This design was run with a modified .lib file in place of the original IHP SG13G2 PDK's. Gate delays, capacitances and power were changed (see the excerpt below), so these are not the results of the original IHP SG13G2. The PDK's .lef, .gds and wire RC files are unchanged.

==> config.mk <==
export PLATFORM = ihp-sg13g2
export DESIGN_NAME = prescaled_counter
export DESIGN_NICKNAME = d
export VERILOG_FILES = /design/src/rtl/prescaled_counter.sv
export SDC_FILE = /design/constraint.sdc
export NUM_CORES = 1
export LEC_CHECK = 0
export BUFFER_PORTS_ARGS = -buffer_cell sg13g2_buf_2
export CAP_MARGIN = 20
export CORE_MARGIN = 20
export CORE_UTILIZATION = 53
export CTS_CLUSTER_SIZE = 6
export DETAILED_ROUTE_END_ITERATION = 10
export LIB_FILES = /design/modified/sg13g2_stdcell_typ_1p20V_25C.lib
export PLACE_DENSITY_LB_ADDON = 0.2
export REMOVE_ABC_BUFFERS = 1
export SYNTH_ARGS = -nofsm -noshare
export SYNTH_HDL_FRONTEND = slang
export SYNTH_SLANG_ARGS = --single-unit
==> constraint.sdc <==
create_clock -name clk -period 0.8 [get_ports clk]
set_input_delay 0.08 -clock clk [delete_from_list [all_inputs] [get_ports clk]]
set_output_delay 0.08 -clock clk [all_outputs]
set_load 0.01 [all_outputs]
==> src/rtl/prescaled_counter.sv <==
// Up/down counter advanced by a clk prescaler tick or a synchronized push-button step.
// Define COUNTER_DEBOUNCE_EN to debounce the step input over DB_CYCLES clocks.
module prescaled_counter #(
  parameter int WIDTH     = 4,
  parameter int DIV       = 12000000,
  parameter bit SATURATE  = 1'b0,
  parameter int DB_CYCLES = 120000
) (
  input  logic             clk,
  input  logic             rst,
  input  logic             en,
  input  logic             dir,
  input  logic             load,
  input  logic [WIDTH-1:0] load_val,
  input  logic             step_n,
  output logic [WIDTH-1:0] count,
  output logic             tick,
  output logic             tc
);

  localparam int              PW       = (DIV > 1) ? $clog2(DIV) : 1;
  localparam logic [PW-1:0]   PRE_LAST = PW'(DIV - 1);
  localparam logic [WIDTH-1:0] CNT_MAX = {WIDTH{1'b1}};
  localparam logic [WIDTH-1:0] CNT_ONE = WIDTH'(1);

  logic [PW-1:0]    pre_r, pre_nxt_s;
  logic [WIDTH-1:0] count_r, count_nxt_s;
  logic             tick_r, tick_nxt_s;
  logic             tc_r, tc_nxt_s;
  logic             sync1_r, sync2_r;
  logic             db_state_r, db_state_nxt_s;
  logic [1:0]       rdy_r;
  logic             arm_r;
  logic             step_r;
  logic             step_fall_s;
  logic             pre_term_s;
  logic             advance_s;
  logic             at_bound_s;

`ifdef COUNTER_DEBOUNCE_EN
  localparam int             DBW     = $clog2(DB_CYCLES);
  localparam logic [DBW-1:0] DB_LAST = DBW'(DB_CYCLES - 1);

  logic [DBW-1:0] db_cnt_r, db_cnt_nxt_s;

  // Debounce: the synchronized level must differ from the held state for DB_CYCLES samples
  always_comb begin
    db_cnt_nxt_s   = db_cnt_r;
    db_state_nxt_s = db_state_r;
    step_fall_s    = 1'b0;
    if (sync2_r != db_state_r) begin
      if (db_cnt_r == DB_LAST) begin
        db_cnt_nxt_s   = DBW'(0);
        db_state_nxt_s = sync2_r;
        step_fall_s    = ~sync2_r;
      end else begin
        db_cnt_nxt_s = db_cnt_r + DBW'(1);
      end
    end else begin
      db_cnt_nxt_s = DBW'(0);
    end
  end

  // Debounce counter register
  always_ff @(posedge clk or posedge rst) begin
    if (rst) begin
      db_cnt_r <= DBW'(0);
    end else begin
      db_cnt_r <= db_cnt_nxt_s;
    end
  end
`else
  // Without debounce the held state is just the previous synchronized sample
  always_comb begin
    db_state_nxt_s = sync2_r;
    step_fall_s    = db_state_r & ~sync2_r;
  end
`endif

  // Synchronizer, step pulse, and arming so a button held through reset is ignored
  always_ff @(posedge clk or posedge rst) begin
    if (rst) begin
      sync1_r    <= 1'b1;
      sync2_r    <= 1'b1;
      db_state_r <= 1'b1;
      rdy_r      <= 2'b00;
      arm_r      <= 1'b0;
      step_r     <= 1'b0;
    end else begin
      sync1_r    <= step_n;
      sync2_r    <= sync1_r;
      db_state_r <= db_state_nxt_s;
      rdy_r      <= {rdy_r[0], 1'b1};
      arm_r      <= arm_r | (rdy_r[1] & sync2_r);
      step_r     <= step_fall_s & arm_r;
    end
  end

  assign pre_term_s = en && (pre_r == PRE_LAST);
  assign advance_s  = pre_term_s | step_r;
  assign at_bound_s = dir ? (count_r == CNT_MAX) : (count_r == WIDTH'(0));

  // Prescaler and counter next state; load overrides everything, including a pending step
  always_comb begin
    pre_nxt_s   = pre_r;
    count_nxt_s = count_r;
    tick_nxt_s  = 1'b0;
    tc_nxt_s    = 1'b0;
    if (load) begin
      pre_nxt_s   = PW'(0);
      count_nxt_s = load_val;
    end else begin
      if (en) begin
        pre_nxt_s = pre_term_s ? PW'(0) : (pre_r + PW'(1));
      end else begin
        pre_nxt_s = pre_r;
      end
      tick_nxt_s = pre_term_s;
      if (advance_s) begin
        tc_nxt_s = at_bound_s;
        if (at_bound_s && SATURATE) begin
          count_nxt_s = count_r;
        end else if (dir) begin
          count_nxt_s = count_r + CNT_ONE;
        end else begin
          count_nxt_s = count_r - CNT_ONE;
        end
      end else begin
        tc_nxt_s = 1'b0;
      end
    end
  end

  // Counter state and registered outputs
  always_ff @(posedge clk or posedge rst) begin
    if (rst) begin
      pre_r   <= PW'(0);
      count_r <= WIDTH'(0);
      tick_r  <= 1'b0;
      tc_r    <= 1'b0;
    end else begin
      pre_r   <= pre_nxt_s;
      count_r <= count_nxt_s;
      tick_r  <= tick_nxt_s;
      tc_r    <= tc_nxt_s;
    end
  end

  assign count = count_r;
  assign tick  = tick_r;
  assign tc    = tc_r;

endmodule

==> ihp-sg13g2_excerpts/config.mk <==
# Some lines of ihp-sg13g2/config.mk
# The design's config.mk overrides what is set with ?=.
export DONT_USE_CELLS += \
sg13g2_lgcp_1 \
sg13g2_sighold \
sg13g2_slgcp_1 \
sg13g2_dfrbp_2
export MIN_ROUTING_LAYER    ?= Metal2
export MAX_ROUTING_LAYER    ?= Metal5
==> ihp-sg13g2_excerpts/tech.lef <==
# Some lines of ihp-sg13g2/lef/sg13g2_tech.lef
LAYER Metal1
  TYPE ROUTING ;
  DIRECTION HORIZONTAL ;
  PITCH 0.42 ;
  WIDTH 0.16 ;
END Metal1
LAYER Metal2
  TYPE ROUTING ;
  DIRECTION VERTICAL ;
  PITCH 0.48 ;
  WIDTH 0.20 ;
END Metal2
LAYER Metal3
  TYPE ROUTING ;
  DIRECTION HORIZONTAL ;
  PITCH 0.42 ;
  WIDTH 0.20 ;
END Metal3
LAYER Metal4
  TYPE ROUTING ;
  DIRECTION VERTICAL ;
  PITCH 0.48 ;
  WIDTH 0.20 ;
END Metal4
LAYER Metal5
  TYPE ROUTING ;
  DIRECTION HORIZONTAL ;
  PITCH 0.42 ;
  WIDTH 0.20 ;
END Metal5
# Some lines of ihp-sg13g2/lef/sg13g2_stdcell.lef
SITE CoreSite
  CLASS CORE ;
  SIZE 0.48 BY 3.78 ;
END CoreSite
==> ihp-sg13g2_excerpts/setRC.tcl <==
# Some lines of ihp-sg13g2/setRC.tcl
# Resistance in kohm and capacitance in pF, per um of wire. Final timing uses extracted values instead.
set_layer_rc -layer Metal2 -resistance 2.53519E-03 -capacitance 1.69121E-04
set_layer_rc -layer Metal3 -resistance 1.54329E-03 -capacitance 1.82832E-04
set_layer_rc -layer Metal4 -resistance 6.31424E-04 -capacitance 1.66454E-04
set_layer_rc -layer Metal5 -resistance 6.84051E-04 -capacitance 8.57431E-05
set_wire_rc -signal -resistance 2.07259E-03 -capacitance 1.73072E-04
set_wire_rc -clock -resistance 2.48603E-03 -capacitance 1.44812E-04
==> ihp-sg13g2_excerpts/modified/cells.lib <==
/* modified .lib: these are not the original PDK's values */
/* Excerpt of the modified library that the flow read. Cells: for some kinds of gate, the type with
   the most total area after synthesis of the first run. It also covers part of the worst setup path
   after synthesis of the first run. Delay tables are given for some arcs of that path, cut to the
   rows and columns near its slews and loads. The other tables are samples, cut to their first index
   points. Everything else is left out. */
/* /design/modified/sg13g2_stdcell_typ_1p20V_25C.lib (modified) */
library (sg13g2_stdcell_typ_1p20V_25C) {
  delay_model : table_lookup;
  capacitive_load_unit (1,pf);
  leakage_power_unit : "1pW";
  time_unit : "1ns";
  voltage_unit : "1V";
  nom_voltage : 1.2;
  power_lut_template (POWER_7x7ds1) {
    variable_1 : input_transition_time;
    variable_2 : total_output_net_capacitance;
  }
  lu_table_template (TIMING_DELAY_7x7ds1) {
    variable_1 : input_net_transition;
    variable_2 : total_output_net_capacitance;
  }
  power_lut_template (passive_POWER_7x1ds1) {
    variable_1 : input_transition_time;
  }
  cell (sg13g2_a21oi_1) {
    area : 9.072;
    cell_leakage_power : 65.2519;
    pin (Y) {
      direction : "output";
      function : "!((A1*A2)+B1)";
      max_capacitance : 0.3;
      timing () {
        related_pin : "A1";
        timing_sense : negative_unate;
        timing_type : combinational;
        cell_rise (TIMING_DELAY_7x7ds1) {
          index_1 ("0.0186, 0.0966, 0.174");
          index_2 ("0.001, 0.0234, 0.039");
          values ( \
            "0.0487866, 0.185851, 0.279485", \
            "0.0755537, 0.219608, 0.313684", \
            "0.0902061, 0.24799, 0.343262" \
          );
        }
      }
    }
    pin (A1) {
      direction : "input";
      capacitance : 0.00343587;
    }
    pin (A2) {
      direction : "input";
      capacitance : 0.00347642;
    }
    pin (B1) {
      direction : "input";
      capacitance : 0.00328125;
    }
  }
  cell (sg13g2_and2_1) {
    area : 9.072;
    cell_leakage_power : 121.097;
    pin (X) {
      direction : "output";
      function : "(A*B)";
      max_capacitance : 0.3;
      timing () {
        related_pin : "A";
        timing_sense : positive_unate;
        timing_type : combinational;
        cell_rise (TIMING_DELAY_7x7ds1) {
          index_1 ("0.0186, 0.0966");
          index_2 ("0.001, 0.0234, 0.039");
          values ( \
            "0.0510491, 0.104013, 0.137664", \
            "0.0758351, 0.129549, 0.163141" \
          );
        }
      }
    }
    pin (A) {
      direction : "input";
      capacitance : 0.00246628;
    }
    pin (B) {
      direction : "input";
      capacitance : 0.00246004;
    }
  }
  cell (sg13g2_buf_2) {
    area : 9.072;
    cell_leakage_power : 101.665;
    pin (X) {
      direction : "output";
      function : "A";
      max_capacitance : 0.6;
    }
    pin (A) {
      direction : "input";
      capacitance : 0.00220018;
    }
  }
  cell (sg13g2_buf_4) {
    area : 14.5152;
    pin (X) {
      direction : "output";
      function : "A";
      max_capacitance : 1.2;
      timing () {
        related_pin : "A";
        timing_sense : positive_unate;
        timing_type : combinational;
        cell_fall (TIMING_DELAY_7x7ds1) {
          index_1 ("0.0186, 0.0966, 0.174");
          index_2 ("0.001, 0.0936");
          values ( \
            "0.0555757, 0.112715", \
            "0.0888621, 0.146899", \
            "0.110827, 0.170721" \
          );
        }
      }
    }
    pin (A) {
      direction : "input";
      capacitance : 0.00310981;
    }
  }
  cell (sg13g2_buf_8) {
    area : 23.5872;
    pin (X) {
      direction : "output";
      function : "A";
      max_capacitance : 2.4;
      timing () {
        related_pin : "A";
        timing_sense : positive_unate;
        timing_type : combinational;
        cell_rise (TIMING_DELAY_7x7ds1) {
          index_1 ("0.0186, 0.0966");
          index_2 ("0.001, 0.1872");
          values ( \
            "0.0497247, 0.114553", \
            "0.0833739, 0.149249" \
          );
        }
      }
    }
    pin (A) {
      direction : "input";
      capacitance : 0.00719526;
    }
  }
  cell (sg13g2_dfrbpq_1) {
    area : 48.9888;
    cell_leakage_power : 469.675;
    pin (Q) {
      direction : "output";
      function : "IQ";
      max_capacitance : 0.3;
      timing () {
        related_pin : "CLK";
        timing_sense : non_unate;
        timing_type : rising_edge;
        cell_rise (TIMING_DELAY_7x7ds1) {
          index_1 ("0.0186, 0.0966, 0.174");
          index_2 ("0.001, 0.0234, 0.039");
          values ( \
            "0.0890978, 0.126287, 0.150977", \
            "0.110513, 0.14803, 0.172786", \
            "0.125145, 0.162593, 0.187342" \
          );
        }
      }
    }
    pin (CLK) {
      direction : "input";
      capacitance : 0.0025758;
      internal_power () {
        rise_power (passive_POWER_7x1ds1) {
          index_1 ("0.0186, 0.0966");
          values ( \
            "0.0108259, 0.0104473" \
          );
        }
      }
    }
    pin (D) {
      direction : "input";
      capacitance : 0.00132025;
    }
    pin (RESET_B) {
      direction : "input";
      capacitance : 0.00473059;
    }
    ff (IQ,IQN) {
      clear : "RESET_B'";
      clocked_on : "CLK";
      next_state : "D";
    }
  }
  cell (sg13g2_inv_1) {
    area : 5.4432;
    cell_leakage_power : 33.3917;
    pin (Y) {
      direction : "output";
      function : "!(A)";
      max_capacitance : 0.3;
      timing () {
        related_pin : "A";
        timing_sense : negative_unate;
        timing_type : combinational;
        cell_rise (TIMING_DELAY_7x7ds1) {
          index_1 ("0.0186, 0.0966, 0.174");
          index_2 ("0.001, 0.0234");
          values ( \
            "0.0119275, 0.0492402", \
            "0.0231034, 0.0738798", \
            "0.0286864, 0.0933974" \
          );
        }
      }
    }
    pin (A) {
      direction : "input";
      capacitance : 0.00309685;
    }
  }
  cell (sg13g2_mux2_1) {
    area : 18.144;
    cell_leakage_power : 137.95;
    pin (X) {
      direction : "output";
      function : "(!S*A0)+(S*A1)";
      max_capacitance : 0.3;
      timing () {
        related_pin : "A0";
        timing_sense : positive_unate;
        timing_type : combinational;
        cell_rise (TIMING_DELAY_7x7ds1) {
          index_1 ("0.0186, 0.0966");
          index_2 ("0.001, 0.0234");
          values ( \
            "0.0676534, 0.128128", \
            "0.0980647, 0.158824" \
          );
        }
      }
    }
    pin (A0) {
      direction : "input";
      capacitance : 0.00311422;
    }
    pin (A1) {
      direction : "input";
      capacitance : 0.00323076;
    }
    pin (S) {
      direction : "input";
      capacitance : 0.00565635;
    }
  }
  cell (sg13g2_nand3_1) {
    area : 9.072;
    cell_leakage_power : 80.21;
    pin (Y) {
      direction : "output";
      function : "!(A*B*C)";
      max_capacitance : 0.3;
      timing () {
        related_pin : "B";
        timing_sense : negative_unate;
        timing_type : combinational;
        cell_rise (TIMING_DELAY_7x7ds1) {
          index_1 ("0.0186, 0.0966");
          index_2 ("0.001, 0.0234");
          values ( \
            "0.020676, 0.0651667", \
            "0.0399329, 0.0954961" \
          );
        }
      }
    }
    pin (A) {
      direction : "input";
      capacitance : 0.00339813;
    }
    pin (B) {
      direction : "input";
      capacitance : 0.0035512;
    }
    pin (C) {
      direction : "input";
      capacitance : 0.00351542;
    }
  }
  cell (sg13g2_nand4_1) {
    area : 10.8864;
    pin (Y) {
      direction : "output";
      function : "!(A*B*C*D)";
      max_capacitance : 0.3;
      timing () {
        related_pin : "D";
        timing_sense : negative_unate;
        timing_type : combinational;
        cell_fall (TIMING_DELAY_7x7ds1) {
          index_1 ("0.0186, 0.0966");
          index_2 ("0.001, 0.0234");
          values ( \
            "0.0580694, 0.182623", \
            "0.0761558, 0.202989" \
          );
        }
      }
    }
    pin (A) {
      direction : "input";
      capacitance : 0.00338782;
    }
    pin (B) {
      direction : "input";
      capacitance : 0.0035522;
    }
    pin (C) {
      direction : "input";
      capacitance : 0.0035743;
    }
    pin (D) {
      direction : "input";
      capacitance : 0.00353922;
    }
  }
  cell (sg13g2_nor2_1) {
    area : 7.2576;
    cell_leakage_power : 58.0465;
    pin (Y) {
      direction : "output";
      function : "!(A+B)";
      max_capacitance : 0.3;
      internal_power () {
        related_pin : "B";
        rise_power (POWER_7x7ds1) {
          index_1 ("0.0186, 0.0966");
          index_2 ("0.001, 0.0234, 0.039");
          values ( \
            "0.00180351, 0.00214083, 0.00214286", \
            "0.00173615, 0.00193633, 0.001965" \
          );
        }
      }
    }
    pin (A) {
      direction : "input";
      capacitance : 0.00304068;
    }
    pin (B) {
      direction : "input";
      capacitance : 0.00291906;
    }
  }
  cell (sg13g2_nor3_2) {
    area : 16.3296;
    pin (Y) {
      direction : "output";
      function : "!(A+B+C)";
      max_capacitance : 0.6;
      timing () {
        related_pin : "C";
        timing_sense : negative_unate;
        timing_type : combinational;
        cell_rise (TIMING_DELAY_7x7ds1) {
          index_1 ("0.0966, 0.174, 0.3294");
          index_2 ("0.001, 0.0468, 0.078");
          values ( \
            "0.0403259, 0.164047, 0.244058", \
            "0.0485988, 0.1818, 0.261778", \
            "0.059965, 0.216229, 0.298633" \
          );
        }
      }
    }
    pin (A) {
      direction : "input";
      capacitance : 0.00575969;
    }
    pin (B) {
      direction : "input";
      capacitance : 0.0057518;
    }
    pin (C) {
      direction : "input";
      capacitance : 0.00557185;
    }
  }
  cell (sg13g2_o21ai_1) {
    area : 9.072;
    cell_leakage_power : 64.5864;
    pin (Y) {
      direction : "output";
      function : "!((A1+A2)*B1)";
      max_capacitance : 0.3;
      timing () {
        related_pin : "A1";
        timing_sense : negative_unate;
        timing_type : combinational;
        cell_rise (TIMING_DELAY_7x7ds1) {
          index_1 ("0.0186, 0.0966, 0.174");
          index_2 ("0.001, 0.0234");
          values ( \
            "0.0421101, 0.140885", \
            "0.0600694, 0.1613", \
            "0.0717469, 0.178772" \
          );
        }
      }
    }
    pin (A1) {
      direction : "input";
      capacitance : 0.00411329;
    }
    pin (A2) {
      direction : "input";
      capacitance : 0.00407553;
    }
    pin (B1) {
      direction : "input";
      capacitance : 0.00391575;
    }
  }
  cell (sg13g2_or4_1) {
    area : 14.5152;
    cell_leakage_power : 127.832;
    pin (X) {
      direction : "output";
      function : "(A+B+C+D)";
      max_capacitance : 0.3;
      timing () {
        related_pin : "C";
        timing_sense : positive_unate;
        timing_type : combinational;
        cell_fall (TIMING_DELAY_7x7ds1) {
          index_1 ("0.0186, 0.0966");
          index_2 ("0.001, 0.0234");
          values ( \
            "0.13964, 0.212417", \
            "0.161167, 0.23448" \
          );
        }
      }
    }
    pin (A) {
      direction : "input";
      capacitance : 0.00302778;
    }
    pin (B) {
      direction : "input";
      capacitance : 0.00292167;
    }
    pin (C) {
      direction : "input";
      capacitance : 0.00288334;
    }
    pin (D) {
      direction : "input";
      capacitance : 0.00278728;
    }
  }
  cell (sg13g2_tiehi) {
    area : 7.2576;
    cell_leakage_power : 37.1623;
    pin (L_HI) {
      direction : "output";
      function : "1";
    }
  }
  cell (sg13g2_xor2_1) {
    area : 14.5152;
    cell_leakage_power : 88.7122;
    pin (X) {
      direction : "output";
      function : "(A^B)";
      max_capacitance : 0.3;
      timing () {
        related_pin : "A";
        timing_sense : non_unate;
        timing_type : combinational;
        cell_rise (TIMING_DELAY_7x7ds1) {
          index_1 ("0.0186, 0.0966, 0.174");
          index_2 ("0.001, 0.0234, 0.039");
          values ( \
            "0.0440446, 0.143, 0.210775", \
            "0.0655047, 0.167825, 0.23582", \
            "0.0786375, 0.188723, 0.257287" \
          );
        }
      }
      internal_power () {
        related_pin : "B";
        rise_power (POWER_7x7ds1) {
          index_1 ("0.0186, 0.0966");
          index_2 ("0.001, 0.0234");
          values ( \
            "0.0076442, 0.00719378", \
            "0.00689454, 0.00683482" \
          );
        }
      }
    }
    pin (A) {
      direction : "input";
      capacitance : 0.00545801;
    }
    pin (B) {
      direction : "input";
      capacitance : 0.00487883;
    }
  }
}
(results with the modified .lib)
Use of the excerpt's cells after synthesis of the first run
instances and area
  cell type                      count  area of all instances (um2)
  dfrbpq_1                       37     1812.6
  nor2_1                         31     225.0
  xor2_1                         15     217.7
  nand3_1                        15     136.1
  nand4_1                        12     130.6
  mux2_1                         5      90.7
  inv_1                          13     70.8
  a21oi_1                        7      63.5
  o21ai_1                        5      45.4
  or4_1                          2      29.0
  buf_2                          3      27.2
  buf_8                          1      23.6
  and2_1                         2      18.1
  nor3_2                         1      16.3
  buf_4                          1      14.5
  tiehi                          1      7.3
  types not in the excerpt (17)  53     575.1
  total                          204    3503.5

Worst setup path after synthesis of the first run, arc by arc
No wires, ideal clock.

start of the path
  kind = register to register
  launch clock arrival = 0.0000 ns

arc by arc
  cell type  arc       edge in and out  slew at the input (ns)  fanout  load (pF)  arc delay (ns)
  dfrbpq_1   CLK -> Q  rise -> rise     0.0000                  1       0.0073     0.0944
  buf_8      A -> X    rise -> rise     0.0236                  6       0.0236     0.0597
  nand4_1    D -> Y    rise -> fall     0.0227                  5       0.0170     0.1478
  nor3_2     C -> Y    fall -> rise     0.1523                  1       0.0037     0.0539
  nand4_1    D -> Y    rise -> fall     0.0468                  3       0.0142     0.1384
  buf_4      A -> X    fall -> fall     0.1340                  10      0.0320     0.1192
  or4_1      C -> X    fall -> fall     0.0380                  1       0.0034     0.1529
  nand3_1    B -> Y    fall -> rise     0.0365                  1       0.0013     0.0258

end of the path
  arrival time = 0.7922 ns
  required time = 0.7341 ns
  path slack = -0.0580 ns

(results with the modified .lib)
==> run metrics, run 1 <==
status complete, no violations; Worst setup SP type flop; hold depth 2; Peak VDD IR 7360 uV; Yosys cell types 33; Post-synth top cells dfrbpq_1, nor2_1, nand3_1, xor2_1, inv_1; Metal3 wire length ~2400 microns; most frequent cell after synthesis dfrbpq_1; Taps Inserted 0; Final Non-Filler Cells 270; ys flop type dfrbpq_1; CP Data Arrival Time 0.91 ns; cts bufs inserted 9; critical path capture point type flop; share of the synthesized area in the top cell type 51.7%; Seq/Total Area, Yosys 51.7%; Post-Route Setup TNS 0 ns; Area contributors post-synth dfrbpq_1, nor2_1, xor2_1; R2R depth 6; clock network power share 20.7%; fmax ~1300 MHz; Max transition margin 92.9%; via count 1,621; H-tree Lvls 3; Synth Warn # 1; Final #Nets 279; fin area 0.00413 sq mm; final number of setup-violating endpoints 0; clock sink count 37; first-pass GRT wire length 9400 microns; drt pass-1 iters 4; CP max FO 8; Clock Tree Buf Depth 2; fin crit share 98.0%; NetSw 561 uW; vias per cell 6.00; pwr/cell area between 800 and 900 mW/mm^2; Starting Density 57.1%; CTS tree built; Synth Cell Area 0.00350 sq mm; n_diodes 0; antenna viol nets, final 0; vias in the first global route between 1,500 and 2,000; GRT overflow 0; Lkg Pwr 97.6 nW; worst reg2reg endpoint count[1]; Syn Area/Cell between 15 and 20 sq um; Metal4 wire len 160 microns; Die H 121 microns; Post-Synthesis Cells 204; measured slew at the worst slew-check pin 0.177 ns; register share of total power 72.7%; Hold Crit Class primary input to flop; Worst EP required 0.93 ns; core area 0.00613 sq mm; post-synth top area cell dfrbpq_1; Total GRT Usage 5.82%; area growth from synthesis to layout 17.8%; GPL Wtd Cong between 0.4 and 0.5; final hold vios 0; # fillers 302; WL final 5900 microns; share of post-route cells with drive strength above 1 15.6%; CTS root buf buf_4; min Tclk post-route 0.784 ns; per-cell routed wire length 21.9 microns; hpwl dp 4470 microns; max-fanout violation count 0; Cell Area, Placed 0.00384 sq mm; RR Startpoint pre_r[4]; Max Cap Viol 0; Worst-path clk slew approximately 0.040 ns; WL Metal2 between 3000 and 4000 microns; die width 121 microns; Fin Clk Skew 0.00376 ns; Clk Latency, worst-skew pair 0.19 ns; type of the worst setup path flop to flop; initial antenna violation count 0; # IOs 16; Rows 20; P_int 2.91 mW; Comb pwr share 6.6%; largest net degree at the start of global routing 9; DR DRC count 0; FF-to-FF setup slack 0.02 ns; switching share of power ~16%; Synth Register Bits 37; RSZ-0062 raised after global routing true; die area 0.0147 sq mm; Hold Path Origin load; Pins Over Slew Limit 0; IO Port Bufs 15; Initial DRC Count 52; Placed Cells 250; Hold EP pre_r[8]
==> worst max-delay path: stages, from the launching register on <==
cell	delay (ns)
dfrbpq_1	0.11
nand4_1	0.14
nor3_2	0.06
nand4_1	0.10
buf_8	0.10
mux2_1	0.10
mux2_1	0.10
==> power groups by stage <==
stage / combinational, mW / sequential (mW) / clock (mW)
5_1_grt: 0.253 / 2.53 / 0.825
3_5_place_dp: 0.225 / 2.55 / 0
6_report: 0.229 / 2.52 / 0.719
2_1_floorplan: 0.125 / 2.55 / 0
3_3_place_gp: 0.215 / 2.54 / 0
4_1_cts: 0.229 / 2.52 / 0.746
==> registers in the layout (all words and copies together), names as in the netlist <==
| signal | flops |
|---|---|
| arm_r | 1 |
| count | 4 |
| db_state_nxt_s | 1 |
| db_state_r | 1 |
| pre_r | 24 |
| rdy_r | 2 |
| step_r | 1 |
| sync1_r | 1 |
| tc | 1 |
| tick | 1 |
==> cells in the final DEF, fill, tap and decap left out, drive strengths merged, types with 2 or more instances in the layout <==
cell type | synthesis | final
nor2 | 31 | 31
mux2 | 6 | 6
a221oi | 2 | 2
nand2b | 7 | 7
inv | 13 | 16
nand2 | 10 | 10
or3 | 2 | 2
a21oi | 7 | 7
nand3 | 15 | 15
nor3 | 8 | 8
or4 | 2 | 2
nand4 | 12 | 12
o21ai | 5 | 5
a22oi | 3 | 3
nand3b | 3 | 3
and2 | 2 | 2
xor2 | 15 | 15
buf | 8 | 70
or2 | 2 | 2
dfrbpq | 37 | 37
nor4 | 4 | 4
xnor2 | 6 | 6
==> final cells by class <==
cell class / instances / area [sq um] / share of cell area, %
Inverter: 13 / 70.8 / 1.72
Sequential cell: 37 / 1820 / 44.0
Tie cell: 1 / 7.26 / 0.176
Clock buffer: 9 / 131 / 3.17
Clock inverter: 3 / 16.3 / 0.396
Timing Repair Buffer: 62 / 528 / 12.8
Multi-Input combinational cell: 145 / 1560 / 37.7
==> per-layer routing <==
| metal | vias to the layer above | track usage [%] | share of wire, % |
|---|---|---|---|
| Metal3 | 35 | 8.85 | 41 |
| Metal4 | 0 | 0 | 2.7 |
| Metal5 | - | 0 | 0 |
| Metal1 | 862 | - | - |
| Metal2 | 724 | 15.2 | 56 |
==> logic make-up (layout without fill, tap and decap cells) <==
group	count (synthesis)	in the layout	synth area share [%]
DFF	37	37	51.7
buffers and inverters	21	87	4.51
muxes	6	6	3.16
AOI/OAI and AO/OA	18	18	5.23
xor gates and xnor gates	21	21	8.70
other	1	1	0.207
and+or+nand+nor	100	100	26.5
==> metrics by stage <==
step | hold slack [ns] | worst slack (ns) | util [%] | power, mW
finish | 0.0303 | 0.0159 | 67.3 | 3.47
global route | 0.0203 | -0.0343 | 67.3 | 3.61
CTS | 0.0282 | 0.00225 | 65.5 | 3.50
detailed placement | 0.104 | -0.0113 | 62.6 | 2.77
global placement | 0.104 | 0.0196 | 62.6 | 2.76
floorplan | 0.103 | -0.178 | - | 2.67
==> worst max path at each step <==
stage	startpoint	endpoint	slack, ns	cells after the start
final	pre_r[4]	count[1]	0.02	6
after global routing	pre_r[4]	count[1]	-0.03	6
after CTS	pre_r[1]	pre_r[22]	0.002	7
after detailed placement	pre_r[0]	count[1]	-0.01	6
after global placement	pre_r[1]	pre_r[23]	0.02	7
after floorplan	pre_r[2]	count[1]	-0.18	5
==> what timing repair did <==
action / CTS / global route
gates resized for setup: 0 / 13
pin swaps: 2 / 15
endpoints found under the hold margin: 1 / 0
setup buffers: 2 / 5
hold buffers: 1 / 0
setup endpoints to repair: 6 / 17
Power figures use the tool's default switching activity.
==> run 2, diff against run 1 <==
--- a/config.mk
+++ b/config.mk
@@ -7,12 +7,13 @@
 export LEC_CHECK = 0
 export BUFFER_PORTS_ARGS = -buffer_cell sg13g2_buf_2
 export CAP_MARGIN = 20
+export CORE_ASPECT_RATIO = 0.75
 export CORE_MARGIN = 20
 export CORE_UTILIZATION = 53
 export CTS_CLUSTER_SIZE = 6
 export DETAILED_ROUTE_END_ITERATION = 10
 export LIB_FILES = /design/modified/sg13g2_stdcell_typ_1p20V_25C.lib
-export PLACE_DENSITY_LB_ADDON = 0.2
+export PLACE_DENSITY = 0.77
 export REMOVE_ABC_BUFFERS = 1
 export SYNTH_ARGS = -nofsm -noshare
 export SYNTH_HDL_FRONTEND = slang
(results with the modified .lib)
==> run 2 against run 1 <==
  * Via count up 1.3%
  * Clock power down 2%
  * Sequential share of layout area up 0.28 points
  * Critical endpoint is now pre_r[11]
==> run metrics, run 2 (synthesis results as in run 1) <==
CTS tree built; CTS root buf buf_4; H-tree Lvls 3 (unchanged); GPL Wtd Cong 0.472 (+0.19%); Taps Inserted 0 (unchanged); Metal3 wire length 2670 microns (+9.3%); CP max FO 6 (-2); Final Non-Filler Cells 266 (-1.5%); final hold vios 0 (unchanged); Rows 17 (-15%); max-fanout violation count 0 (unchanged); Placed Cells 251 (+0.40%); Top reg by flops pre_r; share of post-route cells with drive strength above 1 16.2% (+0.61 points); Worst setup SP type flop; Starting Density 58.3% (+1.1 points); Max Cap Viol 0 (unchanged); WL Metal2 3190 microns (-3.4%); final number of setup-violating endpoints 0 (unchanged); Clock Tree Buf Depth 2 (unchanged); Metal4 wire len 278 microns (+74%); Tot Pwr 3.46 mW (-0.30%); Die H 110 microns (-9.0%); Worst-path clk slew 0.04 ns (about the same); pwr/cell area 844 mW/mm^2 (+0.22%); fin area 0.00410 sq mm (-0.53%); final worst slack 0.0289 ns (+0.0130 ns); vias per cell 6.17 (+2.8%); Final Util 68.2% (+0.96 points); fmax 1300 MHz (+1.7%); DR DRC count 0 (unchanged); max reg flops 24 (unchanged); drt pass-1 iters 4 (unchanged); initial antenna violation count 0 (unchanged); n_diodes 0 (unchanged); fin crit share 96.4% (-1.6 points); WL final 6160 microns (+4.4%); core area 0.00601 sq mm (-1.9%); hpwl dp 4640 microns (+3.8%); Post-Route Setup TNS 0 ns (unchanged); Cell Area, Placed 0.00385 sq mm (+0.24%); Initial DRC Count 109 (+110%); die area 0.0148 sq mm (+0.46%); min Tclk post-route 0.771 ns (-0.0130 ns); status complete, no violations; Total GRT Usage 5.93% (+0.12 points); most frequent cells in the layout buf_1, dfrbpq_1, nor2_1; measured slew at the worst slew-check pin 0.196 ns (+0.0187 ns); Max transition margin 92.2% (-0.75 points); largest net degree at the start of global routing 9 (unchanged); area growth from synthesis to layout 17.1%; RSZ-0062 raised after global routing true; CP Data Arrival Time 0.89 ns (-0.02 ns); Clk Latency, worst-skew pair 0.19 ns (about the same); # IOs 16 (unchanged); pre-CTS WS 0.0105 ns (+0.0218 ns); antenna viol nets, final 0 (unchanged); Peak VDD IR 10,600 uV (+44%); GRT overflow 0 (unchanged); WHS 0.0374 ns (+0.00708 ns); via count 1,642 (+1.3%); Lkg Pwr 95.5 nW (-2.1%); Final #Nets 275 (-1.4%); clock sink count 37 (unchanged); per-cell routed wire length 23.2 microns (+6.0%); vias in the first global route 1,643 (+1.6%); Hold Crit Class primary input to flop; critical path capture point type flop; die width 134 microns (+10%); type of the worst setup path flop to flop; leading cell type in the layout, fill and taps excluded buf_1; cts bufs inserted 9 (unchanged); Pins Over Slew Limit 0 (unchanged); first-pass GRT wire length 9770 microns (+3.9%); Worst EP required 0.92 ns (about the same); IO Port Bufs 15 (unchanged); Fin Clk Skew 0.00385 ns (+0.0000864 ns)
[run 2: area by class of cell]
cell class / instances / area (sq um)
sequential: 37 / 1820
fill: 281 / 1910
tie: 1 / 7.26
inverter: 13 / 70.8
timing repair buffer: 58 / 504
multi-input combinational: 145 / 1560
clock buffer: 9 / 131
clock inverter: 3 / 16.3
[run 2: path summary, 6_finish.rpt]
kind	start	end	slack, ns	depth (start not counted)
hold reg to reg	rdy_r[0]	rdy_r[1]	0.11	0
min in group asynchronous	rst	pre_r[13]	0.18	3
setup / recovery	pre_r[4]	pre_r[11]	0.03	7
hold / removal	load_val[1]	count[1]	0.04	2
max in group asynchronous	rst	pre_r[22]	0.51	3
setup reg to reg	pre_r[4]	pre_r[11]	0.03	7
[run 2: report_power, final]
| group | internal, mW | switching [mW] |
|---|---|---|
| combinational | 0.0999 | 0.129 |
| sequential | 2.49 | 0.0392 |
| clock | 0.323 | 0.383 |
[run 2: critical path: stages (launching register included)]
cell and delay [ns]:
dfrbpq_2 0.11, nand4_1 0.12, nor3_2 0.08, nand4_1 0.09, buf_4 0.10, buf_2 0.08
nand3b_1 0.04, a21oi_1 0.07
[run 2: per-layer routing]
metal	vias up	track usage [%]	share of wire [%]
Metal4	2	0.127	4.5
Metal3	65	9.71	43
Metal1	854	-	-
Metal2	721	14.4	52
Metal5	-	0	0.42
[run 2: what timing repair did]
item | 4_1_cts | 5_1_grt
hold buffers | 1 | 0
hold endpoints to repair | 1 | 0
pin swaps | 1 | 7
setup endpoints to repair | 1 | 16
gates resized for setup | 0 | 13
setup buffers | 1 | 2
==> run 3, diff against run 2 <==
--- a/config.mk
+++ b/config.mk
@@ -5,6 +5,7 @@
 export SDC_FILE = /design/constraint.sdc
 export NUM_CORES = 1
 export LEC_CHECK = 0
+export ABC_AREA = 1
 export BUFFER_PORTS_ARGS = -buffer_cell sg13g2_buf_2
 export CAP_MARGIN = 20
 export CORE_ASPECT_RATIO = 0.75
@@ -13,6 +14,7 @@
 export CTS_CLUSTER_SIZE = 6
 export DETAILED_ROUTE_END_ITERATION = 10
 export LIB_FILES = /design/modified/sg13g2_stdcell_typ_1p20V_25C.lib
+export MAX_ROUTING_LAYER = Metal4
 export PLACE_DENSITY = 0.77
 export REMOVE_ABC_BUFFERS = 1
 export SYNTH_ARGS = -nofsm -noshare
(results with the modified .lib)
==> run 3 against run 2 <==
  * The flow now finishes with violations (setup timing)
  * Combinational power rose by 7%
  * Hold slack got worse by 0.0047 ns
  * Register-to-register slack got worse by 0.09 ns
  * Routed wire length fell by 2.7%
  * Clock skew rose by 0.0011 ns
  * Power rose by 0.37%
  * Clock-buffer cell count did not move
  * Die area fell by 1.4%
==> run metrics, run 3 <==
Initial DRC Count 87 (-20%); Syn Area/Cell 14.5 sq um (-16%); RR Startpoint pre_r[1]; vias per cell 5.65 (-8.5%); complex-gate fraction of the synthesized area 6.08% (+0.86 points); n_diodes 0 (unchanged); Max transition margin 91.3% (-0.92 points); Tot Pwr 3.48 mW (+0.37%); xor-xnor portion of the synthesized cell area 1.27% (-7.4 points); DR DRC count 0 (unchanged); max-fanout violation count 0 (unchanged); simple-gate share of the synthesized area 31.7% (+5.3 points); core area 0.00595 sq mm (-1.0%); largest net degree at the start of global routing 9 (unchanged); most frequent cells in the layout inv_1, nor2_1, buf_1; Post-synth top cells inv_1, nor2_1, dfrbpq_1, nand2_1, nor3_1; RSZ-0062 raised after global routing true; drt pass-1 iters 4 (unchanged); CTS root buf buf_4; Worst setup SP type flop; min Tclk post-route 0.866 ns (+0.0946 ns); area growth from synthesis to layout 19.5%; ys flop type dfrbpq_1; Comb pwr share 7.0% (+0.4 points); failing checks setup timing; die area 0.0146 sq mm (-1.4%); Post-Synthesis Cells 237 (+16%); Die H 110 microns (-0.68%); R2R depth 11 (+4); Worst Setup SP pre_r[1]; # fillers 281 (unchanged); switching share of power 16.2% (+0.29 points); type of the worst setup path flop to flop; Yosys cell types 23 (-30%); die width 133 microns (-0.75%); H-tree Lvls 3 (unchanged); worst reg2reg endpoint pre_r[20]; Hold Crit Class primary input to flop; GRT overflow 0 (unchanged); critical path capture point type flop; measured slew at the worst slew-check pin 0.219 ns (+0.0231 ns); max reg flops 24 (unchanged); FF-to-FF setup slack -0.07 ns (-0.09 ns); Seq/Total Area, Yosys 52.9% (+1.1 points); per-cell routed wire length 19.9 microns (-14%); cts bufs inserted 9 (unchanged); NetSw 564 uW (+2.2%); Pins Over Slew Limit 0 (unchanged); P_int 2.91 mW (about the same); pre-CTS WS -0.0190 ns (-0.0295 ns); Fin Clk Skew 0.00491 ns (+0.00106 ns); final hold vios 0 (unchanged); Lkg Pwr 93.7 nW (-1.9%); Slowest Stage Delay on Critical Path 0.11 ns (about the same); register share of total power 72.6% (-0.4 points); Rows 17 (unchanged); share of post-route cells with drive strength above 1 21.3% (+5.1 points); mux share of post-synthesis cell area 0% (-3.2 points); Area contributors post-synth dfrbpq_1, nor2_1, inv_1; hpwl dp 4370 microns (-5.7%); vias in the first global route 1,684 (+2.5%); via count 1,701 (+3.6%); Final Util 68.8% (+0.59 points); Clk Latency, worst-skew pair 0.19 ns (about the same); Total GRT Usage 8.02% (+2.1 points); Synth Register Bits 37 (unchanged); Starting Density 57.6% (-0.65 points); Worst EP required 0.91 ns (about the same); Clock Tree Buf Depth 2 (unchanged); Taps Inserted 0 (unchanged); CTS tree built; CP max FO 3 (-3); Worst path slowest cell dfrbpq_2; share of the synthesized area in the top cell type 52.9% (+1.1 points); leading cell type in the layout, fill and taps excluded inv_1; clock network power share 20.3% (about the same); Final #Nets 310 (+13%); first-pass GRT wire length 9300 microns (-4.9%); final number of setup-violating endpoints 8 (+8); Cell Area, Placed 0.00372 sq mm (-3.4%); initial antenna violation count 0 (unchanged); crit-path cells nand2_2 -> nor2_2 -> nand2_2 -> nor4_2 -> nand3_1 -> nor3_2 -> buf_1 -> nand2_2 -> nand2_1 -> nand3_1 -> o21ai_1; GPL Wtd Cong 0.583 (+24%); most frequent cell after synthesis inv_1; final worst slack -0.0657 ns (-0.0946 ns); Top reg by flops pre_r; WL final 5990 microns (-2.7%); Peak VDD IR 5800 uV (-45%); largest family of logic cells by synthesized area simple AND/OR/NAND/NOR gates; Max Cap Viol 0 (unchanged); Worst-path clk slew 0.04 ns (about the same); crit-path most repeated cell nand2_2; # IOs 16 (unchanged); IO Port Bufs 15 (unchanged); Post-Route Setup TNS -0.283 ns (-0.283 ns); post-synth top area cell dfrbpq_1; clock sink count 37 (unchanged); CP Data Arrival Time 0.98 ns (+0.09 ns); Synth Warn # 1 (unchanged); Synth Cell Area 0.00343 sq mm (-2.1%); fin area 0.00410 sq mm (-0.18%); fmax 1160 MHz (-11%); antenna viol nets, final 0 (unchanged); fin crit share 108% (+12 points); pwr/cell area 848 mW/mm^2 (+0.55%); CP endpoint pre_r[20]; status finished with violations
run 3: metal layers:
layer / wire length, microns / share of wire, % / GRT usage, % / vias to the layer above
Metal1: - / - / - / 911
Metal2: 2820 / 47 / 13.3 / 735
Metal3: 2860 / 48 / 9.99 / 55
Metal4: 311 / 5.2 / 0.192 / 0
Metal5: 0 / 0 / - / -
run 3: cell type report:
type	instances	area (sq um)	area share, %
Inverter	45	247	6.02
Sequential cell	37	1830	44.6
Clock inverter	3	16.3	0.399
Multi-Input combinational cell	151	1410	34.4
Tie cell	1	7.26	0.177
Clock buffer	9	131	3.19
Timing Repair Buffer	55	457	11.2
run 3: worst min path at each step:
| stage | from | to | slack, ns | depth (start not counted) |
|---|---|---|---|---|
| floorplan | sync1_r | db_state_nxt_s | 0.10 | 0 |
| global placement | rdy_r[0] | rdy_r[1] | 0.10 | 0 |
| detailed placement | rdy_r[0] | rdy_r[1] | 0.10 | 0 |
| CTS | load_val[3] | count[3] | 0.02 | 3 |
| global route | load_val[3] | count[3] | 0.03 | 3 |
| finish | load_val[3] | count[3] | 0.03 | 3 |
run 3: what timing repair did:
action | 4_1_cts | 5_1_grt
pin swaps | 2 | 10
setup buffers | 2 | 13
setup endpoints to repair | 2 | 18
hold endpoints to repair | 2 | 0
hold buffers | 2 | 0
resized for setup | 1 | 25
run 3: critical path, delay by kind of cell (launching register included):
| kind | cells | cell delay, ns |
|---|---|---|
| AND/OR/NAND/NOR | 9 | 0.56 |
| flip-flops | 1 | 0.11 |
| buffers and inverters | 1 | 0.09 |
| AO/OA/AOI/OAI | 1 | 0.04 |
run 3: power groups by stage:
stage	clock, mW	sequential, mW	combinational [mW]
3_5_place_dp	0	2.54	0.236
3_3_place_gp	0	2.54	0.234
6_report	0.707	2.52	0.245
2_1_floorplan	0	2.55	0.137
4_1_cts	0.730	2.52	0.244
5_1_grt	0.786	2.53	0.273
run 3: cell families (layout without fill, tap and decap cells):
family / after synthesis / count (layout)
and+or+nand+nor: 126 / 126
other: 1 / 1
xor gates and xnor gates: 3 / 3
AOI/OAI and AO/OA: 22 / 22
DFF: 37 / 37
buffers and inverters: 48 / 112
run 3: per-stage QoR:
| stage | hold WS, ns | std cells |
|---|---|---|
| 2_1_floorplan | 0.103 | 234 |
| 3_3_place_gp | 0.104 | 272 |
| 3_5_place_dp | 0.104 | 272 |
| 4_1_cts | 0.0232 | 288 |
| 5_1_grt | 0.0299 | 301 |
| 6_report | 0.0327 | 301 |
